The PDK used here is ASAP7 with modified .lib files: the timing, capacitance and power values were changed, while the .lef, .gds and wire RC files are unchanged. All results below are for the modified .lib, and differ from what the original PDK gives.

[src/rtl/urp_tx_tlp_arbiter_if.sv]
// Requester, TX-layer and credit-return signal bundle for urp_tx_tlp_arbiter.
// The slave modport is the arbiter's view; master is the requester/TX-layer side.
interface urp_tx_tlp_arbiter_if #(
  parameter int NUM_REQ = 4,
  parameter int CRED_W  = 8
);
  logic [NUM_REQ-1:0]     req_valid_i;
  logic [NUM_REQ*80-1:0]  req_desc_i;
  logic [NUM_REQ*128-1:0] req_payload_i;
  logic [NUM_REQ-1:0]     req_ready_o;
  logic [127:0]           payload_o;
  logic [31:0]            addr_o;
  logic [2:0]             header_fmt_o;
  logic [4:0]             header_type_o;
  logic [2:0]             header_tc_o;
  logic [15:0]            header_requestID_o;
  logic [15:0]            header_completID_o;
  logic                   tlp_valid_o;
  logic                   tlp_ready_i;
  logic                   fc_update_valid_i;
  logic [1:0]             fc_class_i;
  logic [CRED_W-1:0]      fc_credits_i;
  logic [CRED_W-1:0]      cred_p_o;
  logic [CRED_W-1:0]      cred_np_o;
  logic [CRED_W-1:0]      cred_cpl_o;

  modport slave (
    input  req_valid_i, req_desc_i, req_payload_i, tlp_ready_i,
           fc_update_valid_i, fc_class_i, fc_credits_i,
    output req_ready_o, payload_o, addr_o, header_fmt_o, header_type_o,
           header_tc_o, header_requestID_o, header_completID_o, tlp_valid_o,
           cred_p_o, cred_np_o, cred_cpl_o
  );

  modport master (
    output req_valid_i, req_desc_i, req_payload_i, tlp_ready_i,
           fc_update_valid_i, fc_class_i, fc_credits_i,
    input  req_ready_o, payload_o, addr_o, header_fmt_o, header_type_o,
           header_tc_o, header_requestID_o, header_completID_o, tlp_valid_o,
           cred_p_o, cred_np_o, cred_cpl_o
  );
endinterface

[src/rtl/urp_tx_tlp_arbiter.sv]
// Credit-gated round-robin TLP arbiter (strict priority with URP_TX_ARB_STRICT_PRIO_EN).
// Latency: accept pulse in the IDLE cycle, tlp_valid_o one cycle later; one TLP per 2 cycles.
// Backpressure: TLP held stable while tlp_ready_i is low; requests wait with no credit.
module urp_tx_tlp_arbiter #(
  parameter int NUM_REQ       = 4,
  parameter int CRED_W        = 8,
  parameter int INIT_P_CRED   = 16,
  parameter int INIT_NP_CRED  = 16,
  parameter int INIT_CPL_CRED = 16
) (
  input logic                 clk,
  input logic                 rst_n,
  urp_tx_tlp_arbiter_if.slave bus
);
  localparam int GW = (NUM_REQ > 1) ? $clog2(NUM_REQ) : 1;
  localparam logic [1:0] CLS_P   = 2'd0;
  localparam logic [1:0] CLS_NP  = 2'd1;
  localparam logic [1:0] CLS_CPL = 2'd2;
  localparam logic [CRED_W:0] LIM_P   = (CRED_W+1)'(INIT_P_CRED);
  localparam logic [CRED_W:0] LIM_NP  = (CRED_W+1)'(INIT_NP_CRED);
  localparam logic [CRED_W:0] LIM_CPL = (CRED_W+1)'(INIT_CPL_CRED);

  typedef enum logic {IDLE, SEND} state_t;

  state_t             state;
  logic [GW-1:0]      grant;
  logic               found;
  logic               take;
  logic [1:0]         cls [NUM_REQ];
  logic [1:0]         gcls;
  logic [NUM_REQ-1:0] elig;
  logic [CRED_W-1:0]  cred_p, cred_np, cred_cpl;
  logic               ret_p, ret_np, ret_cpl;

  function automatic logic [1:0] tlp_class(input logic [4:0] typ, input logic fmt1);
    if (typ == 5'b01010)
      return CLS_CPL;
    else if (typ == 5'b00000 && fmt1)
      return CLS_P;
    else
      return CLS_NP;
  endfunction

  // Sum is one bit wider so a large return cannot wrap before clamping.
  function automatic logic [CRED_W-1:0] cred_next(input logic [CRED_W-1:0] cur,
                                                  input logic              use_c,
                                                  input logic              ret_c,
                                                  input logic [CRED_W-1:0] amt,
                                                  input logic [CRED_W:0]   lim);
    logic [CRED_W:0] sum;
    sum = {1'b0, cur} - {{CRED_W{1'b0}}, use_c} + (ret_c ? {1'b0, amt} : '0);
    if (sum > lim)
      return lim[CRED_W-1:0];
    return sum[CRED_W-1:0];
  endfunction

  always_comb begin
    elig = '0;
    for (int k = 0; k < NUM_REQ; k++) begin
      cls[k] = tlp_class(bus.req_desc_i[80*k+35 +: 5], bus.req_desc_i[80*k+33]);
      case (cls[k])
        CLS_P:   elig[k] = bus.req_valid_i[k] && (cred_p != '0);
        CLS_CPL: elig[k] = bus.req_valid_i[k] && (cred_cpl != '0);
        default: elig[k] = bus.req_valid_i[k] && (cred_np != '0);
      endcase
    end
  end

`ifdef URP_TX_ARB_STRICT_PRIO_EN
  always_comb begin
    found = 1'b0;
    grant = '0;
    for (int i = NUM_REQ-1; i >= 0; i--) begin
      if (elig[i]) begin
        found = 1'b1;
        grant = GW'(i);
      end
    end
  end
`else
  logic [GW-1:0] last_grant;
  logic [GW-1:0] rr_sel;

  always_comb begin
    found  = 1'b0;
    grant  = '0;
    rr_sel = '0;
    for (int i = 0; i < NUM_REQ; i++) begin
      rr_sel = GW'((int'(last_grant) + 1 + i) % NUM_REQ);
      if (!found && elig[rr_sel]) begin
        found = 1'b1;
        grant = rr_sel;
      end
    end
  end

  always_ff @(posedge clk or negedge rst_n) begin
    if (!rst_n)
      last_grant <= GW'(NUM_REQ-1);
    else if (state == IDLE && found)
      last_grant <= grant;
  end
`endif

  assign take = (state == IDLE) && found;
  assign gcls = cls[grant];

  always_comb begin
    bus.req_ready_o = '0;
    if (take)
      bus.req_ready_o[grant] = 1'b1;
  end

  always_ff @(posedge clk or negedge rst_n) begin
    if (!rst_n) begin
      state                  <= IDLE;
      bus.tlp_valid_o        <= 1'b0;
      bus.payload_o          <= '0;
      bus.addr_o             <= '0;
      bus.header_fmt_o       <= '0;
      bus.header_type_o      <= '0;
      bus.header_tc_o        <= '0;
      bus.header_requestID_o <= '0;
      bus.header_completID_o <= '0;
    end else begin
      case (state)
        IDLE: begin
          if (found) begin
            state                  <= SEND;
            bus.tlp_valid_o        <= 1'b1;
            bus.payload_o          <= bus.req_payload_i[128*int'(grant) +: 128];
            bus.addr_o             <= bus.req_desc_i[80*int'(grant)    +: 32];
            bus.header_fmt_o       <= bus.req_desc_i[80*int'(grant)+32 +: 3];
            bus.header_type_o      <= bus.req_desc_i[80*int'(grant)+35 +: 5];
            bus.header_tc_o        <= bus.req_desc_i[80*int'(grant)+40 +: 3];
            bus.header_requestID_o <= bus.req_desc_i[80*int'(grant)+43 +: 16];
            bus.header_completID_o <= bus.req_desc_i[80*int'(grant)+59 +: 16];
          end
        end
        SEND: begin
          if (bus.tlp_ready_i) begin
            state           <= IDLE;
            bus.tlp_valid_o <= 1'b0;
          end
        end
      endcase
    end
  end

  assign ret_p   = bus.fc_update_valid_i && (bus.fc_class_i == CLS_P);
  assign ret_np  = bus.fc_update_valid_i && (bus.fc_class_i == CLS_NP);
  assign ret_cpl = bus.fc_update_valid_i && (bus.fc_class_i == CLS_CPL);

  always_ff @(posedge clk or negedge rst_n) begin
    if (!rst_n) begin
      cred_p   <= CRED_W'(INIT_P_CRED);
      cred_np  <= CRED_W'(INIT_NP_CRED);
      cred_cpl <= CRED_W'(INIT_CPL_CRED);
    end else begin
      cred_p   <= cred_next(cred_p,   take && gcls == CLS_P,   ret_p,   bus.fc_credits_i, LIM_P);
      cred_np  <= cred_next(cred_np,  take && gcls == CLS_NP,  ret_np,  bus.fc_credits_i, LIM_NP);
      cred_cpl <= cred_next(cred_cpl, take && gcls == CLS_CPL, ret_cpl, bus.fc_credits_i, LIM_CPL);
    end
  end

  assign bus.cred_p_o   = cred_p;
  assign bus.cred_np_o  = cred_np;
  assign bus.cred_cpl_o = cred_cpl;
endmodule

[src/flat_wrapper.sv]
// flat-port wrapper written by rule: the top's interface ports become plain ports
module urp_tx_tlp_arbiter_flat 
#(
  parameter int NUM_REQ       = 4,
  parameter int CRED_W        = 8,
  parameter int INIT_P_CRED   = 16,
  parameter int INIT_NP_CRED  = 16,
  parameter int INIT_CPL_CRED = 16
)
  (clk, rst_n, bus_req_valid_i, bus_req_desc_i, bus_req_payload_i, bus_tlp_ready_i, bus_fc_update_valid_i, bus_fc_class_i, bus_fc_credits_i, bus_req_ready_o, bus_payload_o, bus_addr_o, bus_header_fmt_o, bus_header_type_o, bus_header_tc_o, bus_header_requestID_o, bus_header_completID_o, bus_tlp_valid_o, bus_cred_p_o, bus_cred_np_o, bus_cred_cpl_o);
  urp_tx_tlp_arbiter_if #(.NUM_REQ(NUM_REQ), .CRED_W(CRED_W)) bus_i ();
  input logic clk;
  input logic rst_n;
  input wire logic [$bits(bus_i.req_valid_i)-1:0] bus_req_valid_i;
  input wire logic [$bits(bus_i.req_desc_i)-1:0] bus_req_desc_i;
  input wire logic [$bits(bus_i.req_payload_i)-1:0] bus_req_payload_i;
  input wire logic [$bits(bus_i.tlp_ready_i)-1:0] bus_tlp_ready_i;
  input wire logic [$bits(bus_i.fc_update_valid_i)-1:0] bus_fc_update_valid_i;
  input wire logic [$bits(bus_i.fc_class_i)-1:0] bus_fc_class_i;
  input wire logic [$bits(bus_i.fc_credits_i)-1:0] bus_fc_credits_i;
  output wire logic [$bits(bus_i.req_ready_o)-1:0] bus_req_ready_o;
  output wire logic [$bits(bus_i.payload_o)-1:0] bus_payload_o;
  output wire logic [$bits(bus_i.addr_o)-1:0] bus_addr_o;
  output wire logic [$bits(bus_i.header_fmt_o)-1:0] bus_header_fmt_o;
  output wire logic [$bits(bus_i.header_type_o)-1:0] bus_header_type_o;
  output wire logic [$bits(bus_i.header_tc_o)-1:0] bus_header_tc_o;
  output wire logic [$bits(bus_i.header_requestID_o)-1:0] bus_header_requestID_o;
  output wire logic [$bits(bus_i.header_completID_o)-1:0] bus_header_completID_o;
  output wire logic [$bits(bus_i.tlp_valid_o)-1:0] bus_tlp_valid_o;
  output wire logic [$bits(bus_i.cred_p_o)-1:0] bus_cred_p_o;
  output wire logic [$bits(bus_i.cred_np_o)-1:0] bus_cred_np_o;
  output wire logic [$bits(bus_i.cred_cpl_o)-1:0] bus_cred_cpl_o;
  assign bus_i.req_valid_i = bus_req_valid_i;
  assign bus_i.req_desc_i = bus_req_desc_i;
  assign bus_i.req_payload_i = bus_req_payload_i;
  assign bus_i.tlp_ready_i = bus_tlp_ready_i;
  assign bus_i.fc_update_valid_i = bus_fc_update_valid_i;
  assign bus_i.fc_class_i = bus_fc_class_i;
  assign bus_i.fc_credits_i = bus_fc_credits_i;
  assign bus_req_ready_o = bus_i.req_ready_o;
  assign bus_payload_o = bus_i.payload_o;
  assign bus_addr_o = bus_i.addr_o;
  assign bus_header_fmt_o = bus_i.header_fmt_o;
  assign bus_header_type_o = bus_i.header_type_o;
  assign bus_header_tc_o = bus_i.header_tc_o;
  assign bus_header_requestID_o = bus_i.header_requestID_o;
  assign bus_header_completID_o = bus_i.header_completID_o;
  assign bus_tlp_valid_o = bus_i.tlp_valid_o;
  assign bus_cred_p_o = bus_i.cred_p_o;
  assign bus_cred_np_o = bus_i.cred_np_o;
  assign bus_cred_cpl_o = bus_i.cred_cpl_o;
  urp_tx_tlp_arbiter #(.NUM_REQ(NUM_REQ), .CRED_W(CRED_W), .INIT_P_CRED(INIT_P_CRED), .INIT_NP_CRED(INIT_NP_CRED), .INIT_CPL_CRED(INIT_CPL_CRED)) u_core (.clk(clk), .rst_n(rst_n), .bus(bus_i));
endmodule
[config.mk]
export PLATFORM = asap7
export DESIGN_NAME = urp_tx_tlp_arbiter_flat
export DESIGN_NICKNAME = d
export VERILOG_FILES = /design/src/rtl/urp_tx_tlp_arbiter_if.sv /design/src/rtl/urp_tx_tlp_arbiter.sv /design/src/flat_wrapper.sv
export SDC_FILE = /design/constraint.sdc
export NUM_CORES = 1
export LEC_CHECK = 0
export ABC_AREA = 1
export BC_NLDM_LIB_FILES = /design/modified/asap7sc7p5t_AO_RVT_FF_nldm_211120.lib /design/modified/asap7sc7p5t_INVBUF_RVT_FF_nldm_220122.lib /design/modified/asap7sc7p5t_OA_RVT_FF_nldm_211120.lib /design/modified/asap7sc7p5t_SIMPLE_RVT_FF_nldm_211120.lib /design/modified/asap7sc7p5t_SEQ_RVT_FF_nldm_220123.lib
export BUFFER_PORTS_ARGS = -buffer_cell BUFx2_ASAP7_75t_R
export CORE_AREA = 2 2 35.1 35.3
export CORNER = BC
export CTS_BUF_LIST = BUFx4_ASAP7_75t_R BUFx8_ASAP7_75t_R
export DETAILED_ROUTE_END_ITERATION = 10
export DIE_AREA = 0 0 37.1 37.3
export HOLD_SLACK_MARGIN = 5.0
export PLACE_DENSITY_LB_ADDON = 0.12
export SLEW_MARGIN = 20
export SYNTH_ARGS = -nofsm -noshare
export SYNTH_HDL_FRONTEND = slang
export SYNTH_SLANG_ARGS = --single-unit
[constraint.sdc]
# times in ps, capacitances in fF
create_clock -name clk -period 840 [get_ports clk]
set_input_delay 0 -clock clk [delete_from_list [all_inputs] [get_ports clk]]
set_output_delay 0 -clock clk [all_outputs]
set_load 2 [all_outputs]
[asap7_excerpts/config.mk]
# Some lines of asap7/config.mk
# A value set with ?= is a default, which the design's own settings replace.
export DONT_USE_CELLS          = *x1p*_ASAP7* *xp*_ASAP7*
export DONT_USE_CELLS          += SDF* ICG*
export MIN_ROUTING_LAYER       ?= M2
export MIN_CLK_ROUTING_LAYER   ?= M4
export MAX_ROUTING_LAYER       ?= M7
[asap7_excerpts/tech.lef]
# Some lines of asap7/lef/asap7_tech_1x_201209.lef
LAYER M2
  TYPE ROUTING ;
  DIRECTION HORIZONTAL ;
  WIDTH 0.018 ;
  PITCH 0.045 0.036 ;
END M2
LAYER M3
  TYPE ROUTING ;
  DIRECTION VERTICAL ;
  PITCH 0.036 ;
  WIDTH 0.018 ;
END M3
LAYER M4
  TYPE ROUTING ;
  DIRECTION HORIZONTAL ;
  PITCH 0.048 ;
  WIDTH 0.024 ;
END M4
LAYER M5
  TYPE ROUTING ;
  DIRECTION VERTICAL ;
  PITCH 0.048 ;
  WIDTH 0.024 ;
END M5
LAYER M6
  TYPE ROUTING ;
  DIRECTION HORIZONTAL ;
  PITCH 0.064 ;
  WIDTH 0.032 ;
END M6
LAYER M7
  TYPE ROUTING ;
  DIRECTION VERTICAL ;
  PITCH 0.064 ;
  WIDTH 0.032 ;
  TYPE ROUTING ;
  DIRECTION VERTICAL ;
END M7
# Some lines of asap7/lef/asap7sc7p5t_28_R_1x_220121a.lef
SITE asap7sc7p5t
  CLASS CORE ;
  SIZE 0.054 BY 0.270 ;
END asap7sc7p5t
[asap7_excerpts/setRC.tcl]
# Some lines of asap7/setRC.tcl
# kohm/um and fF/um, for estimates until the routed wires are extracted.
set_layer_rc -layer M2 -resistance 4.62311E-02 -capacitance 1.84542E-01
set_layer_rc -layer M3 -resistance 3.63251E-02 -capacitance 1.53955E-01
set_layer_rc -layer M4 -resistance 2.03083E-02 -capacitance 1.89434E-01
set_layer_rc -layer M5 -resistance 1.93005E-02 -capacitance 1.71593E-01
set_layer_rc -layer M6 -resistance 1.18619E-02 -capacitance 1.76146E-01
set_layer_rc -layer M7 -resistance 1.25311E-02 -capacitance 1.47030E-01
set_wire_rc -signal -resistance 3.23151E-02 -capacitance 1.73323E-01
set_wire_rc -clock -resistance 5.13971E-02 -capacitance 1.44549E-01
[asap7_excerpts/modified/cells.lib]
/* Modified .lib (not the original ASAP7 values) */
/* An excerpt, not the whole library; the values are the modified ones that the flow read. Cells:
   for some kinds of gate, the type with the most total area after synthesis (run 1). It also covers
   part of the worst setup path after layout (run 1). Some of that path's arcs have their delay
   table, with only the index points near the path's slews and loads. Where several tables fit an
   arc's edges, the slowest sets its delay; tables that set no delay on this path are left out.
   Further tables are examples, with their first few index points only. Units and nominal
   conditions, the same in each file, are given once. Other cells, attributes and tables are
   omitted. */
/* /design/modified/asap7sc7p5t_AO_RVT_FF_nldm_211120.lib (modified) */
library (asap7sc7p5t_AO_RVT_FF_nldm_211120) {
  delay_model : table_lookup;
  capacitive_load_unit (1,ff);
  leakage_power_unit : "1pW";
  time_unit : "1ps";
  voltage_unit : "1V";
  input_threshold_pct_fall : 50;
  input_threshold_pct_rise : 50;
  nom_voltage : 0.77;
  output_threshold_pct_fall : 50;
  output_threshold_pct_rise : 50;
  slew_lower_threshold_pct_fall : 10;
  slew_lower_threshold_pct_rise : 10;
  slew_upper_threshold_pct_fall : 90;
  slew_upper_threshold_pct_rise : 90;
  lu_table_template (delay_template_7x7_x1) {
    variable_1 : input_net_transition;
    variable_2 : total_output_net_capacitance;
  }
  power_lut_template (power_template_7x7_x1) {
    variable_1 : input_transition_time;
    variable_2 : total_output_net_capacitance;
  }
  cell (AO22x1_ASAP7_75t_R) {
    area : 0.13122;
    leakage_power () {
      value : 64.6898;
    }
    pin (Y) {
      direction : output;
      function : "(A1 * A2) + (B1 * B2)";
      internal_power () {
        related_pin : "B2";
        when : "(!A1 * !A2 * B1)";
        rise_power (power_template_7x7_x1) {
          index_1 ("5, 10, 20");
          index_2 ("0.72, 1.44, 2.88");
          values ( \
            "0.138771, 0.144445, 0.150602", \
            "0.134062, 0.139406, 0.145637", \
            "0.129891, 0.133465, 0.138531" \
          );
        }
      }
    }
    pin (A1) {
      direction : input;
      capacitance : 0.298887;
      rise_capacitance : 0.298887;
      fall_capacitance : 0.298719;
    }
    pin (A2) {
      direction : input;
      capacitance : 0.324787;
      rise_capacitance : 0.3208;
      fall_capacitance : 0.324787;
    }
    pin (B1) {
      direction : input;
      capacitance : 0.31643;
      rise_capacitance : 0.31643;
      fall_capacitance : 0.312692;
    }
    pin (B2) {
      direction : input;
      capacitance : 0.335613;
      rise_capacitance : 0.335613;
      fall_capacitance : 0.335197;
    }
  }
  cell (AO32x1_ASAP7_75t_R) {
    area : 0.11664;
    pin (Y) {
      direction : output;
      function : "(A1 * A2 * A3) + (B1 * B2)";
      timing () {
        related_pin : "A2";
        timing_sense : positive_unate;
        timing_type : combinational;
        when : "(A1 * A3 * !B1 * !B2)";
        cell_rise (delay_template_7x7_x1) {
          index_1 ("5, 10");
          index_2 ("0.72, 1.44");
          values ( \
            "27.252, 31.3404", \
            "28.8893, 32.9798" \
          );
        }
      }
    }
    pin (A1) {
      direction : input;
      capacitance : 0.400272;
      rise_capacitance : 0.396744;
      fall_capacitance : 0.400272;
    }
    pin (A2) {
      direction : input;
      capacitance : 0.338211;
      rise_capacitance : 0.338211;
      fall_capacitance : 0.335799;
    }
    pin (A3) {
      direction : input;
      capacitance : 0.372563;
      rise_capacitance : 0.372563;
      fall_capacitance : 0.369959;
    }
    pin (B1) {
      direction : input;
      capacitance : 0.349854;
      rise_capacitance : 0.349314;
      fall_capacitance : 0.349854;
    }
    pin (B2) {
      direction : input;
      capacitance : 0.319024;
      rise_capacitance : 0.319024;
      fall_capacitance : 0.315328;
    }
  }
}
/* /design/modified/asap7sc7p5t_INVBUF_RVT_FF_nldm_220122.lib (modified) */
library (asap7sc7p5t_INVBUF_RVT_FF_nldm_211120) {
  lu_table_template (delay_template_7x7_x1) {
    variable_1 : input_net_transition;
    variable_2 : total_output_net_capacitance;
  }
  cell (BUFx2_ASAP7_75t_R) {
    area : 0.0729;
    leakage_power () {
      value : 76.5412;
    }
    pin (Y) {
      direction : output;
      function : "A";
    }
    pin (A) {
      direction : input;
      capacitance : 0.398159;
      rise_capacitance : 0.398159;
      fall_capacitance : 0.397927;
    }
  }
  cell (BUFx3_ASAP7_75t_R) {
    area : 0.08748;
    pin (Y) {
      direction : output;
      function : "A";
      timing () {
        related_pin : "A";
        timing_sense : positive_unate;
        timing_type : combinational;
        cell_rise (delay_template_7x7_x1) {
          index_1 ("10, 20, 40, 80");
          index_2 ("11.52, 23.04");
          values ( \
            "38.5921, 55.8692", \
            "43.1063, 60.3891", \
            "49.4204, 66.6266", \
            "57.5328, 74.8423" \
          );
        }
      }
    }
    pin (A) {
      direction : input;
      capacitance : 0.478524;
      rise_capacitance : 0.478423;
      fall_capacitance : 0.478524;
    }
  }
  cell (INVx1_ASAP7_75t_R) {
    area : 0.04374;
    leakage_power () {
      value : 17.9389;
    }
    pin (Y) {
      direction : output;
      function : "!A";
      timing () {
        related_pin : "A";
        timing_sense : negative_unate;
        timing_type : combinational;
        cell_fall (delay_template_7x7_x1) {
          index_1 ("10, 20, 40, 80");
          index_2 ("1.44, 2.88");
          values ( \
            "14.1273, 20.2381", \
            "18.0852, 25.5588", \
            "23.1697, 33.2759", \
            "29.4145, 42.7574" \
          );
        }
      }
    }
    pin (A) {
      direction : input;
      capacitance : 0.512787;
      rise_capacitance : 0.512759;
      fall_capacitance : 0.512787;
    }
  }
}
/* /design/modified/asap7sc7p5t_OA_RVT_FF_nldm_211120.lib (modified) */
library (asap7sc7p5t_OA_RVT_FF_nldm_211120) {
  lu_table_template (delay_template_7x7_x1) {
    variable_1 : input_net_transition;
    variable_2 : total_output_net_capacitance;
  }
  power_lut_template (power_template_7x7_x1) {
    variable_1 : input_transition_time;
    variable_2 : total_output_net_capacitance;
  }
  cell (OA21x2_ASAP7_75t_R) {
    area : 0.10206;
    leakage_power () {
      value : 59.1965;
    }
    pin (Y) {
      direction : output;
      function : "(A1 * B) + (A2 * B)";
      internal_power () {
        related_pin : "B";
        when : "(!A1 * A2)";
        rise_power (power_template_7x7_x1) {
          index_1 ("5, 10, 20");
          index_2 ("1.44, 2.88");
          values ( \
            "0.194568, 0.203572", \
            "0.189281, 0.197688", \
            "0.185019, 0.191035" \
          );
        }
      }
    }
    pin (A1) {
      direction : input;
      capacitance : 0.507053;
      rise_capacitance : 0.500298;
      fall_capacitance : 0.507053;
    }
    pin (A2) {
      direction : input;
      capacitance : 0.531762;
      rise_capacitance : 0.531762;
      fall_capacitance : 0.531705;
    }
    pin (B) {
      direction : input;
      capacitance : 0.521783;
      rise_capacitance : 0.521783;
      fall_capacitance : 0.515987;
    }
  }
  cell (OAI21x1_ASAP7_75t_R) {
    area : 0.11664;
    pin (Y) {
      direction : output;
      function : "(!A1 * !A2) + (!B)";
      timing () {
        related_pin : "A2";
        timing_sense : negative_unate;
        timing_type : combinational;
        cell_fall (delay_template_7x7_x1) {
          index_1 ("20, 40");
          index_2 ("5.76, 11.52, 23.04");
          values ( \
            "21.8758, 34.8403, 60.7865", \
            "25.7944, 39.4978, 65.3782" \
          );
        }
      }
    }
    pin (A1) {
      direction : input;
      capacitance : 1.01615;
      rise_capacitance : 1.01615;
      fall_capacitance : 1.00443;
    }
    pin (A2) {
      direction : input;
      capacitance : 0.884714;
      rise_capacitance : 0.88364;
      fall_capacitance : 0.884714;
    }
    pin (B) {
      direction : input;
      capacitance : 1.13069;
      rise_capacitance : 1.13018;
      fall_capacitance : 1.13069;
    }
  }
}
/* /design/modified/asap7sc7p5t_SIMPLE_RVT_FF_nldm_211120.lib (modified) */
library (asap7sc7p5t_SIMPLE_RVT_FF_nldm_250407) {
  lu_table_template (delay_template_7x7) {
    variable_1 : input_net_transition;
    variable_2 : total_output_net_capacitance;
  }
  cell (AND2x2_ASAP7_75t_R) {
    area : 0.08748;
    cell_leakage_power : 100.528;
    leakage_power () {
      value : 100.528;
    }
    pin (Y) {
      direction : output;
      function : "(A * B)";
      timing () {
        related_pin : "A";
        timing_sense : positive_unate;
        timing_type : combinational;
        cell_rise (delay_template_7x7) {
          index_1 ("5, 10, 20");
          index_2 ("1.44, 2.88");
          values ( \
            "25.0683, 29.3607", \
            "26.7415, 31.0298", \
            "29.7277, 34.0387" \
          );
        }
      }
    }
    pin (A) {
      direction : input;
      capacitance : 0.390214;
      rise_capacitance : 0.390214;
      fall_capacitance : 0.382423;
    }
    pin (B) {
      direction : input;
      capacitance : 0.398138;
      rise_capacitance : 0.397536;
      fall_capacitance : 0.398138;
    }
  }
  cell (FAx1_ASAP7_75t_R) {
    area : 0.20412;
    cell_leakage_power : 154.156;
    leakage_power () {
      value : 154.156;
    }
    pin (CON) {
      direction : output;
      function : "(!A * !B) + (!A * !CI) + (!B * !CI)";
      timing () {
        related_pin : "A";
        timing_sense : negative_unate;
        timing_type : combinational;
        cell_rise (delay_template_7x7) {
          index_1 ("5, 10");
          index_2 ("0.72, 1.44, 2.88");
          values ( \
            "15.3102, 19.4303, 27.5799", \
            "16.7864, 20.9204, 29.0942" \
          );
        }
      }
    }
    pin (SN) {
      direction : output;
      function : "(A * B * !CI) + (A * !B * CI) + (!A * B * CI) + (!A * !B * !CI)";
    }
    pin (A) {
      direction : input;
      capacitance : 1.73679;
      rise_capacitance : 1.73679;
      fall_capacitance : 1.73519;
    }
    pin (B) {
      direction : input;
      capacitance : 1.90568;
      rise_capacitance : 1.9029;
      fall_capacitance : 1.90568;
    }
    pin (CI) {
      direction : input;
      capacitance : 1.4036;
      rise_capacitance : 1.40168;
      fall_capacitance : 1.4036;
    }
  }
  cell (NAND2x1_ASAP7_75t_R) {
    area : 0.08748;
    cell_leakage_power : 59.1485;
    leakage_power () {
      value : 59.1485;
    }
    pin (Y) {
      direction : output;
      function : "(!A) + (!B)";
    }
    pin (A) {
      direction : input;
      capacitance : 0.863184;
      rise_capacitance : 0.863184;
      fall_capacitance : 0.836248;
    }
    pin (B) {
      direction : input;
      capacitance : 0.86444;
      rise_capacitance : 0.863152;
      fall_capacitance : 0.86444;
    }
  }
  cell (NAND2x2_ASAP7_75t_R) {
    area : 0.1458;
    pin (Y) {
      direction : output;
      function : "(!A) + (!B)";
      timing () {
        related_pin : "A";
        timing_sense : negative_unate;
        timing_type : combinational;
        cell_rise (delay_template_7x7) {
          index_1 ("10, 20, 40");
          index_2 ("1.44, 2.88, 5.76");
          values ( \
            "13.1816, 16.0437, 21.6011", \
            "17.2375, 20.6634, 26.4613", \
            "23.0921, 27.4981, 35.0587" \
          );
        }
      }
    }
    pin (A) {
      direction : input;
      capacitance : 1.67927;
      rise_capacitance : 1.67927;
      fall_capacitance : 1.62895;
    }
    pin (B) {
      direction : input;
      capacitance : 1.77741;
      rise_capacitance : 1.77436;
      fall_capacitance : 1.77741;
    }
  }
  cell (NOR2x1_ASAP7_75t_R) {
    area : 0.08748;
    cell_leakage_power : 48.6253;
    leakage_power () {
      value : 48.6253;
    }
    pin (Y) {
      direction : output;
      function : "(!A * !B)";
    }
    pin (A) {
      direction : input;
      capacitance : 1.05676;
      rise_capacitance : 1.02117;
      fall_capacitance : 1.05676;
    }
    pin (B) {
      direction : input;
      capacitance : 1.07106;
      rise_capacitance : 1.07106;
      fall_capacitance : 1.06916;
    }
  }
  cell (NOR3x1_ASAP7_75t_R) {
    area : 0.16038;
    pin (Y) {
      direction : output;
      function : "(!A * !B * !C)";
      timing () {
        related_pin : "C";
        timing_sense : negative_unate;
        timing_type : combinational;
        cell_fall (delay_template_7x7) {
          index_1 ("10, 20");
          index_2 ("1.44, 2.88, 5.76");
          values ( \
            "12.8397, 16.4296, 23.3485", \
            "15.9371, 19.5794, 26.5266" \
          );
        }
      }
    }
    pin (A) {
      direction : input;
      capacitance : 1.39217;
      rise_capacitance : 1.39217;
      fall_capacitance : 1.3876;
    }
    pin (B) {
      direction : input;
      capacitance : 1.3546;
      rise_capacitance : 1.3068;
      fall_capacitance : 1.3546;
    }
    pin (C) {
      direction : input;
      capacitance : 1.31648;
      rise_capacitance : 1.26349;
      fall_capacitance : 1.31648;
    }
  }
  cell (OR4x1_ASAP7_75t_R) {
    area : 0.10206;
    cell_leakage_power : 43.7057;
    leakage_power () {
      value : 43.7057;
    }
    pin (Y) {
      direction : output;
      function : "(A) + (B) + (C) + (D)";
      timing () {
        related_pin : "A";
        timing_sense : positive_unate;
        timing_type : combinational;
        cell_rise (delay_template_7x7) {
          index_1 ("5, 10, 20");
          index_2 ("0.72, 1.44, 2.88");
          values ( \
            "11.4788, 13.8488, 18.2937", \
            "13.1189, 15.4918, 19.9497", \
            "15.3797, 17.8, 22.2958" \
          );
        }
      }
    }
    pin (A) {
      direction : input;
      capacitance : 0.56496;
      rise_capacitance : 0.56496;
      fall_capacitance : 0.563627;
    }
    pin (B) {
      direction : input;
      capacitance : 0.527735;
      rise_capacitance : 0.517844;
      fall_capacitance : 0.527735;
    }
    pin (C) {
      direction : input;
      capacitance : 0.526607;
      rise_capacitance : 0.515713;
      fall_capacitance : 0.526607;
    }
    pin (D) {
      direction : input;
      capacitance : 0.542181;
      rise_capacitance : 0.530336;
      fall_capacitance : 0.542181;
    }
  }
  cell (TIEHIx1_ASAP7_75t_R) {
    area : 0.04374;
    cell_leakage_power : 0.916737;
    leakage_power () {
      value : 0.916737;
    }
    pin (H) {
      direction : output;
      function : "1";
    }
  }
  cell (XOR2x2_ASAP7_75t_R) {
    area : 0.16038;
    cell_leakage_power : 168.76;
    leakage_power () {
      value : 168.76;
    }
    pin (Y) {
      direction : output;
      function : "(A * !B) + (!A * B)";
      timing () {
        related_pin : "A";
        timing_sense : non_unate;
        timing_type : combinational;
        cell_rise (delay_template_7x7) {
          index_1 ("5, 10, 20");
          index_2 ("1.44, 2.88, 5.76");
          values ( \
            "23.2362, 25.8367, 30.2636", \
            "24.7122, 27.3169, 31.7429", \
            "27.2792, 29.886, 34.3148" \
          );
        }
      }
    }
    pin (A) {
      direction : input;
      capacitance : 0.946035;
      rise_capacitance : 0.872783;
      fall_capacitance : 0.946035;
    }
    pin (B) {
      direction : input;
      capacitance : 1.02765;
      rise_capacitance : 1.02765;
      fall_capacitance : 1.02144;
    }
  }
}
/* /design/modified/asap7sc7p5t_SEQ_RVT_FF_nldm_220123.lib (modified) */
library (asap7sc7p5t_SEQ_RVT_FF_nldm_220123) {
  lu_table_template (delay_template_7x7) {
    variable_1 : input_net_transition;
    variable_2 : total_output_net_capacitance;
  }
  power_lut_template (passive_power_template_7x1) {
    variable_1 : input_transition_time;
  }
  cell (DFFASRHQNx1_ASAP7_75t_R) {
    area : 0.37908;
    leakage_power () {
      value : 97.2422;
    }
    pin (QN) {
      direction : output;
      function : "IQN";
      timing () {
        related_pin : "CLK";
        timing_sense : non_unate;
        timing_type : rising_edge;
        cell_fall (delay_template_7x7) {
          index_1 ("10, 20, 40");
          index_2 ("1.44, 2.88, 5.76");
          values ( \
            "44.4966, 51.1922, 61.4004", \
            "47.4603, 54.165, 64.3738", \
            "51.8559, 58.5509, 68.7679" \
          );
        }
      }
    }
    pin (CLK) {
      direction : input;
      capacitance : 0.49812;
      rise_capacitance : 0.49812;
      fall_capacitance : 0.497928;
      internal_power () {
        when : "(!D * !RESETN * !SETN * !QN)";
        rise_power (passive_power_template_7x1) {
          index_1 ("5, 10");
          values ( \
            "0.431505, 0.425261" \
          );
        }
      }
    }
    pin (D) {
      direction : input;
      capacitance : 0.617195;
      rise_capacitance : 0.617195;
      fall_capacitance : 0.614306;
    }
    pin (RESETN) {
      direction : input;
      capacitance : 0.79488;
      rise_capacitance : 0.79488;
      fall_capacitance : 0.7923;
    }
    pin (SETN) {
      direction : input;
      capacitance : 1.15282;
      rise_capacitance : 1.15049;
      fall_capacitance : 1.15282;
    }
    ff (IQN,IQNN) {
      clear : "!SETN";
      clocked_on : "CLK";
      next_state : "!D";
      preset : "!RESETN";
    }
  }
}
(results with the modified .lib)
# --- Use of the excerpt's cells after synthesis (run 1) ---
synth_cells_by_type:
  columns: ["cell", "count", "area_um2"]
  rows:
  - ["DFFASRHQNx1", 222, 84.156]
  - ["AO22x1", 326, 42.778]
  - ["OA21x2", 181, 18.473]
  - ["INVx1", 299, 13.078]
  - ["NOR2x1", 140, 12.247]
  - ["BUFx2", 151, 11.008]
  - ["XOR2x2", 32, 5.132]
  - ["NOR3x1", 31, 4.972]
  - ["OAI21x1", 38, 4.432]
  - ["NAND2x1", 37, 3.237]
  - ["AND2x2", 15, 1.312]
  - ["AO32x1", 10, 1.166]
  - ["NAND2x2", 8, 1.166]
  - ["FAx1", 4, 0.816]
  - ["OR4x1", 8, 0.816]
  - ["BUFx3", 1, 0.087]
  - ["TIEHIx1", 1, 0.044]
  - ["types not in the excerpt (25)", 350, 36.552]
  - ["all cells", 1854, 241.474]

# --- Worst setup path after layout (run 1), arc by arc ---
# Loads are pin plus wire capacitance. Wire resistance can move a delay away from a plain table lookup.
layout_path_start:
  path_kind: "reg-to-reg"
  launch_clock_arrival_ps: 107.9
layout_path_arcs:
  columns: ["cell", "pins", "edge_in_out", "wire_delay_in_ps", "input_transition_ps", "output_load_fF", "cell_delay_ps", "out_arrival_ps"]
  rows:
  - ["DFFASRHQNx1", "CLK to QN", "rise to fall", 0.0, 15.0, 3.34, 54.2, 162.1]
  - ["NAND2x1", "B to Y", "fall to rise", 0.2, 31.5, 2.74, 27.8, 190.1]
  - ["INVx1", "A to Y", "rise to fall", 0.6, 34.5, 1.69, 23.4, 214.1]
  - ["NAND2x2", "A to Y", "fall to rise", 0.1, 29.4, 4.70, 27.7, 241.9]
  - ["OAI22x1", "A2 to Y", "rise to fall", 1.0, 33.9, 3.47, 22.7, 265.7]
  - ["NOR3x1", "A to Y", "fall to rise", 0.3, 30.5, 1.36, 13.4, 279.4]
  - ["NOR3x1", "C to Y", "rise to fall", 0.1, 19.1, 2.32, 17.8, 297.3]
  - ["NOR2x1", "A to Y", "fall to rise", 0.2, 24.8, 1.57, 13.0, 310.6]
  - ["INVx1", "A to Y", "rise to fall", 0.1, 17.0, 2.04, 19.8, 330.4]
  - ["NAND2x1", "B to Y", "fall to rise", 0.1, 25.4, 1.03, 17.2, 347.8]
  - ["OAI21x1", "A2 to Y", "rise to fall", 0.1, 24.6, 7.24, 25.7, 373.6]
  - ["NOR2x2", "B to Y", "fall to rise", 0.7, 45.3, 6.93, 23.7, 398.0]
  - ["BUFx3", "A to Y", "rise to rise", 0.5, 32.5, 19.99, 52.8, 451.3]
  - ["NOR2x2", "B to Y", "rise to fall", 13.5, 89.0, 23.43, 52.0, 516.8]
  - ["BUFx6f", "A to Y", "fall to fall", 4.2, 82.4, 43.89, 55.4, 576.4]
  - ["INVx1", "A to Y", "fall to rise", 12.3, 86.9, 13.35, 115.7, 704.4]
  - ["OA22x2", "A2 to Y", "rise to rise", 8.6, 173.4, 0.51, 39.9, 752.8]
  - ["BUFx2", "A to Y", "rise to rise", 0.0, 11.4, 0.58, 22.5, 775.3]
  - ["AO32x1", "A2 to Y", "rise to rise", 0.1, 8.7, 0.50, 27.2, 802.6]
  - ["BUFx2", "A to Y", "rise to rise", 0.0, 15.8, 0.51, 24.3, 826.9]
  - ["BUFx2", "A to Y", "rise to rise", 0.0, 8.7, 0.56, 21.1, 848.1]
  - ["BUFx2", "A to Y", "rise to rise", 0.0, 8.5, 0.87, 21.8, 869.9]
layout_capture:
  t_arrival_ps: 870.0
  required_time_ps: 934.8
  setup_slack_ps: 64.7

(results with the modified .lib)
==> impl_metrics.yaml, run 1 <==
job:
  max-cap-violations: 0
global_route:
  track_usage_pct: 10.80
  grt_overflow: 0
  grt_max_degree: 99
  grt_pass1_wl_microns: 17860
  grt_pass1_vias: 25863
critical_path:
  crit_fanout: 68
  cp-end-kind: "register"
  cp-startpoint: "u_core.bus.cred_p_o[3]"
  reg2reg_slack_ps: 65
  critPathKind: "reg2reg"
  rr_worst_depth: 21
  reg2reg_to: "u_core.bus.header_requestID_o[2]"
  r2r-start: "u_core.bus.cred_p_o[3]"
  cp_data_arrival_time_ps: 870
  critical_path_required_ps: 935
  cp-endpoint: "u_core.bus.header_requestID_o[2]"
  worst_setup_path_start_kind: "register"
route:
  drtIter0Drc: 613
  dr_wl_m3_microns: 5854
  vias: 30818
  avgRoutedWirePerCell_microns: 2.812
  ant_nets: 0
  wl_m2_microns: 4466
  viasPerCell: 6.395
  m4_length_microns: 2025
  drc: 0
  wirelength_microns: 13550
  first_pass_iters: 4
clock_tree:
  cts.path.max_buffers: 3
  cts.root.buffer_cell: "BUFx8"
  clk_latency_ps: 109
  cts_max_level: 2
  clock_sinks: 222
  cts_made_buffers: 41
  cts_tree: "done"
  cts.reportedPaths.clkPinSlew_ps: 15
  ctsHoldBuffers: 675
  cts_setup_buffers: 0
synthesis:
  yosysTopAreaCell: "DFFASRHQNx1"
  yosysUniqueCellTypes: 42
  synthFlopType: "DFFASRHQNx1"
  synth.area.top_cells: "DFFASRHQNx1 (35%), AO22x1 (18%), AO21x1 (7.8%), OA21x2 (7.7%), INVx1 (5.4%)"
  yosysTopAreaCellShare_pct: 34.85
  ys_async_sr_fraction_pct: 100.0
  syn_area_per_cell_sq_um: 0.1302
  ys_ff_latch: 222
  synth_warnings: 1
  synth.cell_area_sq_um: 241.5
  yosysSeqAreaShare_pct: 34.85
  syn_inst: 1854
timing:
  hold_violations: 0
  fin_crit_ps: 775.3
  fin_crit_sh_pct: 92.29
  setup-tns-final_ps: 0
  setup_viol: 0
  fin_skew_ps: 6.673
  tightest_slew_ps: 265.1
  rsz0062_at_grt: "no"
  worst_slew_margin_rel_pct: 17.14
  hold_ws_ps: 8.367
  final_max_slew_viol_count: 0
  fmax_mhz: 1290
floorplanning:
  io_pins: 1082
  die_area_sq_um: 1384
  core_area_sq_um: 1089
  num_rows: 122
  start_util_pct: 22.18
  die_w_microns: 37.10
  die_y_microns: 37.30
run_status:
  status: "completed"
layout:
  layout-drive-gt1-share_pct: 63.97
  layout.nets: 5345
  n_antenna_cell: 0
  area_delta_synth_final_pct: 83.86
  fin_util_pct: 40.78
placed_design:
  place.port_buffers: 1052
  post-dp-hpwl_microns: 10490
  gp_congestion: 0.6246
hold_path:
  min_path_type: "in2reg"
## flip-flops by register name (all words and copies together) (netlist names)
register	count
u_core.bus.addr_o	32
u_core.bus.cred_cpl_o	5
u_core.bus.cred_np_o	5
u_core.bus.cred_p_o	5
u_core.bus.header_completID_o	16
u_core.bus.header_fmt_o	3
u_core.bus.header_requestID_o	16
u_core.bus.header_tc_o	3
u_core.bus.header_type_o	5
u_core.bus.payload_o	128
u_core.bus.tlp_valid_o	1
u_core.last_grant	2
u_core.state	1
## cell families (layout without fill, tap and decap cells)
kind of cell / Yosys count / in the layout / share of synthesized area [%]
buffers and inverters: 470 / 2900 / 10.74
flip-flops: 222 / 222 / 34.85
AO/OA/AOI/OAI: 848 / 848 / 40.10
XOR/XNOR: 37 / 37 / 2.463
adder cells (fa/ha/maj): 7 / 7 / 0.5011
AND/OR/NAND/NOR: 268 / 268 / 11.31
other: 2 / 231 / 0.03623
## cells in the final DEF (no fill, tap or decap), types with 38 or more instances in the layout
master | netlist | final
NOR2x1 | 140 | 136
OA21x2 | 181 | 181
TIEHIx1 | 1 | 222
DFFASRHQNx1 | 222 | 222
AO22x1 | 326 | 326
INVx1 | 299 | 312
BUFx8 | 0 | 43
AO21x1 | 214 | 214
OAI21x1 | 38 | 38
BUFx2 | 151 | 2491
## Yosys cell counts (7+ instances only)
master and n:
NOR2x1 140, OA22x2 27, NAND2x2 8, AO21x1 214
XOR2x2 32, OR2x2 8, NOR2x2 7, DFFASRHQNx1 222
AO32x1 10, NAND2x1 37, INVx1 299, AO22x1 326
NOR3x1 31, OAI21x1 38, OA211x2 8, OR4x1 8
BUFx2 151, AND2x2 15, AO221x1 35, OA21x2 181
## worst min-delay path by stage
stage                                    start  depth (start not counted)                    endpoint
final                     bus_req_payload_i[0]                          6     u_core.bus.payload_o[0]
after global routing      bus_req_payload_i[0]                          6     u_core.bus.payload_o[0]
after CTS                  bus_req_desc_i[272]                          4  u_core.bus.header_fmt_o[0]
after detailed placement       bus_tlp_ready_i                          2                u_core.state
after global placement         bus_tlp_ready_i                          2                u_core.state
after floorplan                          rst_n                          0    u_core.bus.cred_cpl_o[4]
## critical path: stages (launching register included)
cell	delay (ps)
DFFASRHQNx1	54
NAND2x1	28
INVx1	23
NAND2x2	28
OAI22x1	23
NOR3x1	13
NOR3x1	18
NOR2x1	13
INVx1	20
NAND2x1	17
OAI21x1	26
NOR2x2	24
BUFx3	53
NOR2x2	52
BUFx6f	55
INVx1	116
OA22x2	40
BUFx2	22
AO32x1	27
BUFx2	24
BUFx2	21
BUFx2	22
## layer usage
metal | vias up | global-route usage (%) | part of all wire [%]
M6 | 0 | 0 | 0.037
M2 | 16090 | 20.82 | 33
M7 | - | 0 | 0
M5 | 6 | 5.956 | 8.8
M4 | 746 | 7.559 | 15
M3 | 2462 | 19.35 | 43
M1 | 11514 | - | -
## through the flow
stage | setup WS [ps] | std cells | area (sq um)
2_1_floorplan | 201.6 | 2083 | 251.5
3_3_place_gp | 137.8 | 3306 | 328.0
3_5_place_dp | 130.1 | 3306 | 328.0
4_1_cts | 58.31 | 4046 | 385.9
5_1_grt | 18.07 | 4819 | 444.0
6_report | 64.75 | 4819 | 444.0
## final cells by class
cell class | count | area (sq um)
timing repair buffer | 2522 | 186.6
tap | 306 | 8.923
sequential | 222 | 84.16
tie | 231 | 10.10
clock buffer | 42 | 7.348
fill | 5914 | 644.6
multi-input combinational | 1160 | 131.5
clock inverter | 23 | 1.239
inverter | 313 | 14.13
Power of run 1 is not shown: default switching activity piles up to over one toggle a cycle in this logic, so the estimate is an artifact.
==> inputs of run 2 (changes only) <==
CELL_PAD_IN_SITES_DETAIL_PLACEMENT = 1   (was unset)
CELL_PAD_IN_SITES_GLOBAL_PLACEMENT = 2   (was unset)
(results with the modified .lib)
==> impl_metrics.yaml, run 2 (same netlist as run 1, synthesis figures left out) <==
floorplanning:
  core_area_sq_um: 1089
  die_y_microns: 37.30
  io_pins: 1082
  die_area_sq_um: 1384
  start_util_pct: 22.18
  die_w_microns: 37.10
  num_rows: 122
layout:
  largest_reg_flops: 128
  final_cell_mix: "BUFx2 (2481), AO22x1 (326), INVx1 (310)"
  regMostFlops: "u_core.bus.payload_o"
  layout.nets: 5332
  n_antenna_cell: 0
  area_delta_synth_final_pct: 83.44
  layout-drive-gt1-share_pct: 63.98
  largestRegisters: "u_core.bus.payload_o (128), u_core.bus.addr_o (32)"
  final_common_cell: "BUFx2"
placed_design:
  gp_congestion: 0.6140
  post-dp-hpwl_microns: 11030
  place.port_buffers: 1052
clock_tree:
  clk_latency_ps: 110
  cts_max_level: 2
  clock_sinks: 222
  cts_setup_buffers: 0
  cts.path.max_buffers: 3
  cts.root.buffer_cell: "BUFx8"
  cts_tree: "done"
  cts.reportedPaths.clkPinSlew_ps: 16
  cts_made_buffers: 43
global_route:
  grt_max_degree: 90
  grt_overflow: 0
  grt_pass1_vias: 26345
  grt_pass1_wl_microns: 18670
  track_usage_pct: 11.40
critical_path:
  worst_setup_path_start_kind: "register"
  critical_path_required_ps: 943
  rr_worst_depth: 23
  critPathKind: "reg2reg"
  crit_fanout: 51
  reg2reg_slack_ps: 67
  r2r-start: "u_core.bus.cred_np_o[0]"
  cp_data_arrival_time_ps: 875
  cp-end-kind: "register"
  reg2reg_to: "u_core.bus.payload_o[86]"
timing:
  final_max_slew_viol_count: 0
  fin_crit_sh_pct: 91.97
  rsz0062_at_grt: "no"
  setup-tns-final_ps: 0
  fmax_mhz: 1294
  worst_slew_margin_rel_pct: 20.82
  tightest_slew_ps: 253.4
  setup_viol: 0
  fin_skew_ps: 5.112
  fin_crit_ps: 772.5
  hold_violations: 0
hold_path:
  min_path_type: "in2reg"
  hp-start: "bus_req_desc_i[248]"
  min_delay_path_depth: 6
  min_to: "u_core.bus.addr_o[8]"
route:
  avgRoutedWirePerCell_microns: 3.029
  drtIter0Drc: 382
  first_pass_iters: 4
  wirelength_microns: 14580
  drc: 0
  viasPerCell: 6.424
  vias: 30926
  ant_nets: 0
job:
  max-cap-violations: 0
run_status:
  status: "completed"
## run 2: how the worst max path moves through the flow
stage | start | endpoint | slack (ps) | cells past startpoint
floorplan | u_core.bus.cred_np_o[0] | u_core.bus.cred_cpl_o[2] | 202 | 28
finish | u_core.bus.cred_np_o[0] | u_core.bus.payload_o[86] | 67 | 23
global route | u_core.bus.cred_np_o[0] | u_core.bus.payload_o[18] | 44 | 22
detailed placement | u_core.bus.cred_np_o[0] | u_core.bus.cred_cpl_o[3] | 124 | 27
CTS | u_core.bus.cred_np_o[0] | bus_req_ready_o[0] | 65 | 18
global placement | u_core.bus.cred_p_o[3] | u_core.bus.header_tc_o[0] | 68 | 18
## run 2: per-stage QoR
stage | instances | worst slack, ps | hold WS (ps) | utilization (%) | area (sq um)
2_1_floorplan | 2083 | 201.6 | -27.34 | - | 251.5
3_3_place_gp | 3304 | 67.64 | 18.00 | 30.12 | 327.9
3_5_place_dp | 3304 | 123.6 | 18.70 | 30.12 | 327.9
4_1_cts | 4056 | 65.18 | -54.38 | 35.52 | 386.7
5_1_grt | 4814 | 43.57 | 4.748 | 40.69 | 443.0
6_report | 4814 | 67.46 | 9.741 | 40.69 | 443.0
## run 2: critical path, stage by stage (launching register included)
cell and delay (ps):
DFFASRHQNx1 55, INVx5 20, NOR2x2 13, NAND2x2 24, NAND2x2 13, INVx3 13, NOR2x1 11, NOR2x1 12
OAI21x1 20, NAND2x2 31, NAND2x1 14, OAI21x1 28, NOR2x2 46, INVx3 32, BUFx3 47, NOR2x2 48
BUFx16f 58, BUFx3 61, AO22x1 46, BUFx2 27, OA21x2 19, BUFx2 25, AO21x1 26, BUFx2 27
## run 2: final cells by class
class                      count  area, sq um
clock buffer                  43        7.523
clock inverter                32        1.852
fill                        7892        645.6
inverter                     313        14.13
multi-input combinational   1160        131.5
sequential                   222        84.16
tap                          306        8.923
tie                          231        10.10
timing repair buffer        2507        184.7
## run 2: what timing repair did
item                                   CTS  global route
hold buffers                           677           754
endpoints found under the hold margin  292           222
setup endpoints to repair                0             0
## run 2: metal layers
metal  GRT usage [%]  routed length (microns)  up-vias
M7                 0                        0        -
M6                 0                        1        0
M5             6.107                     1283        6
M4             7.907                     2047      748
M3             20.90                     6424     2321
M2             21.69                     4824    16355
M1                 -                        -    11496
Power of run 2 is left out for the same reason.
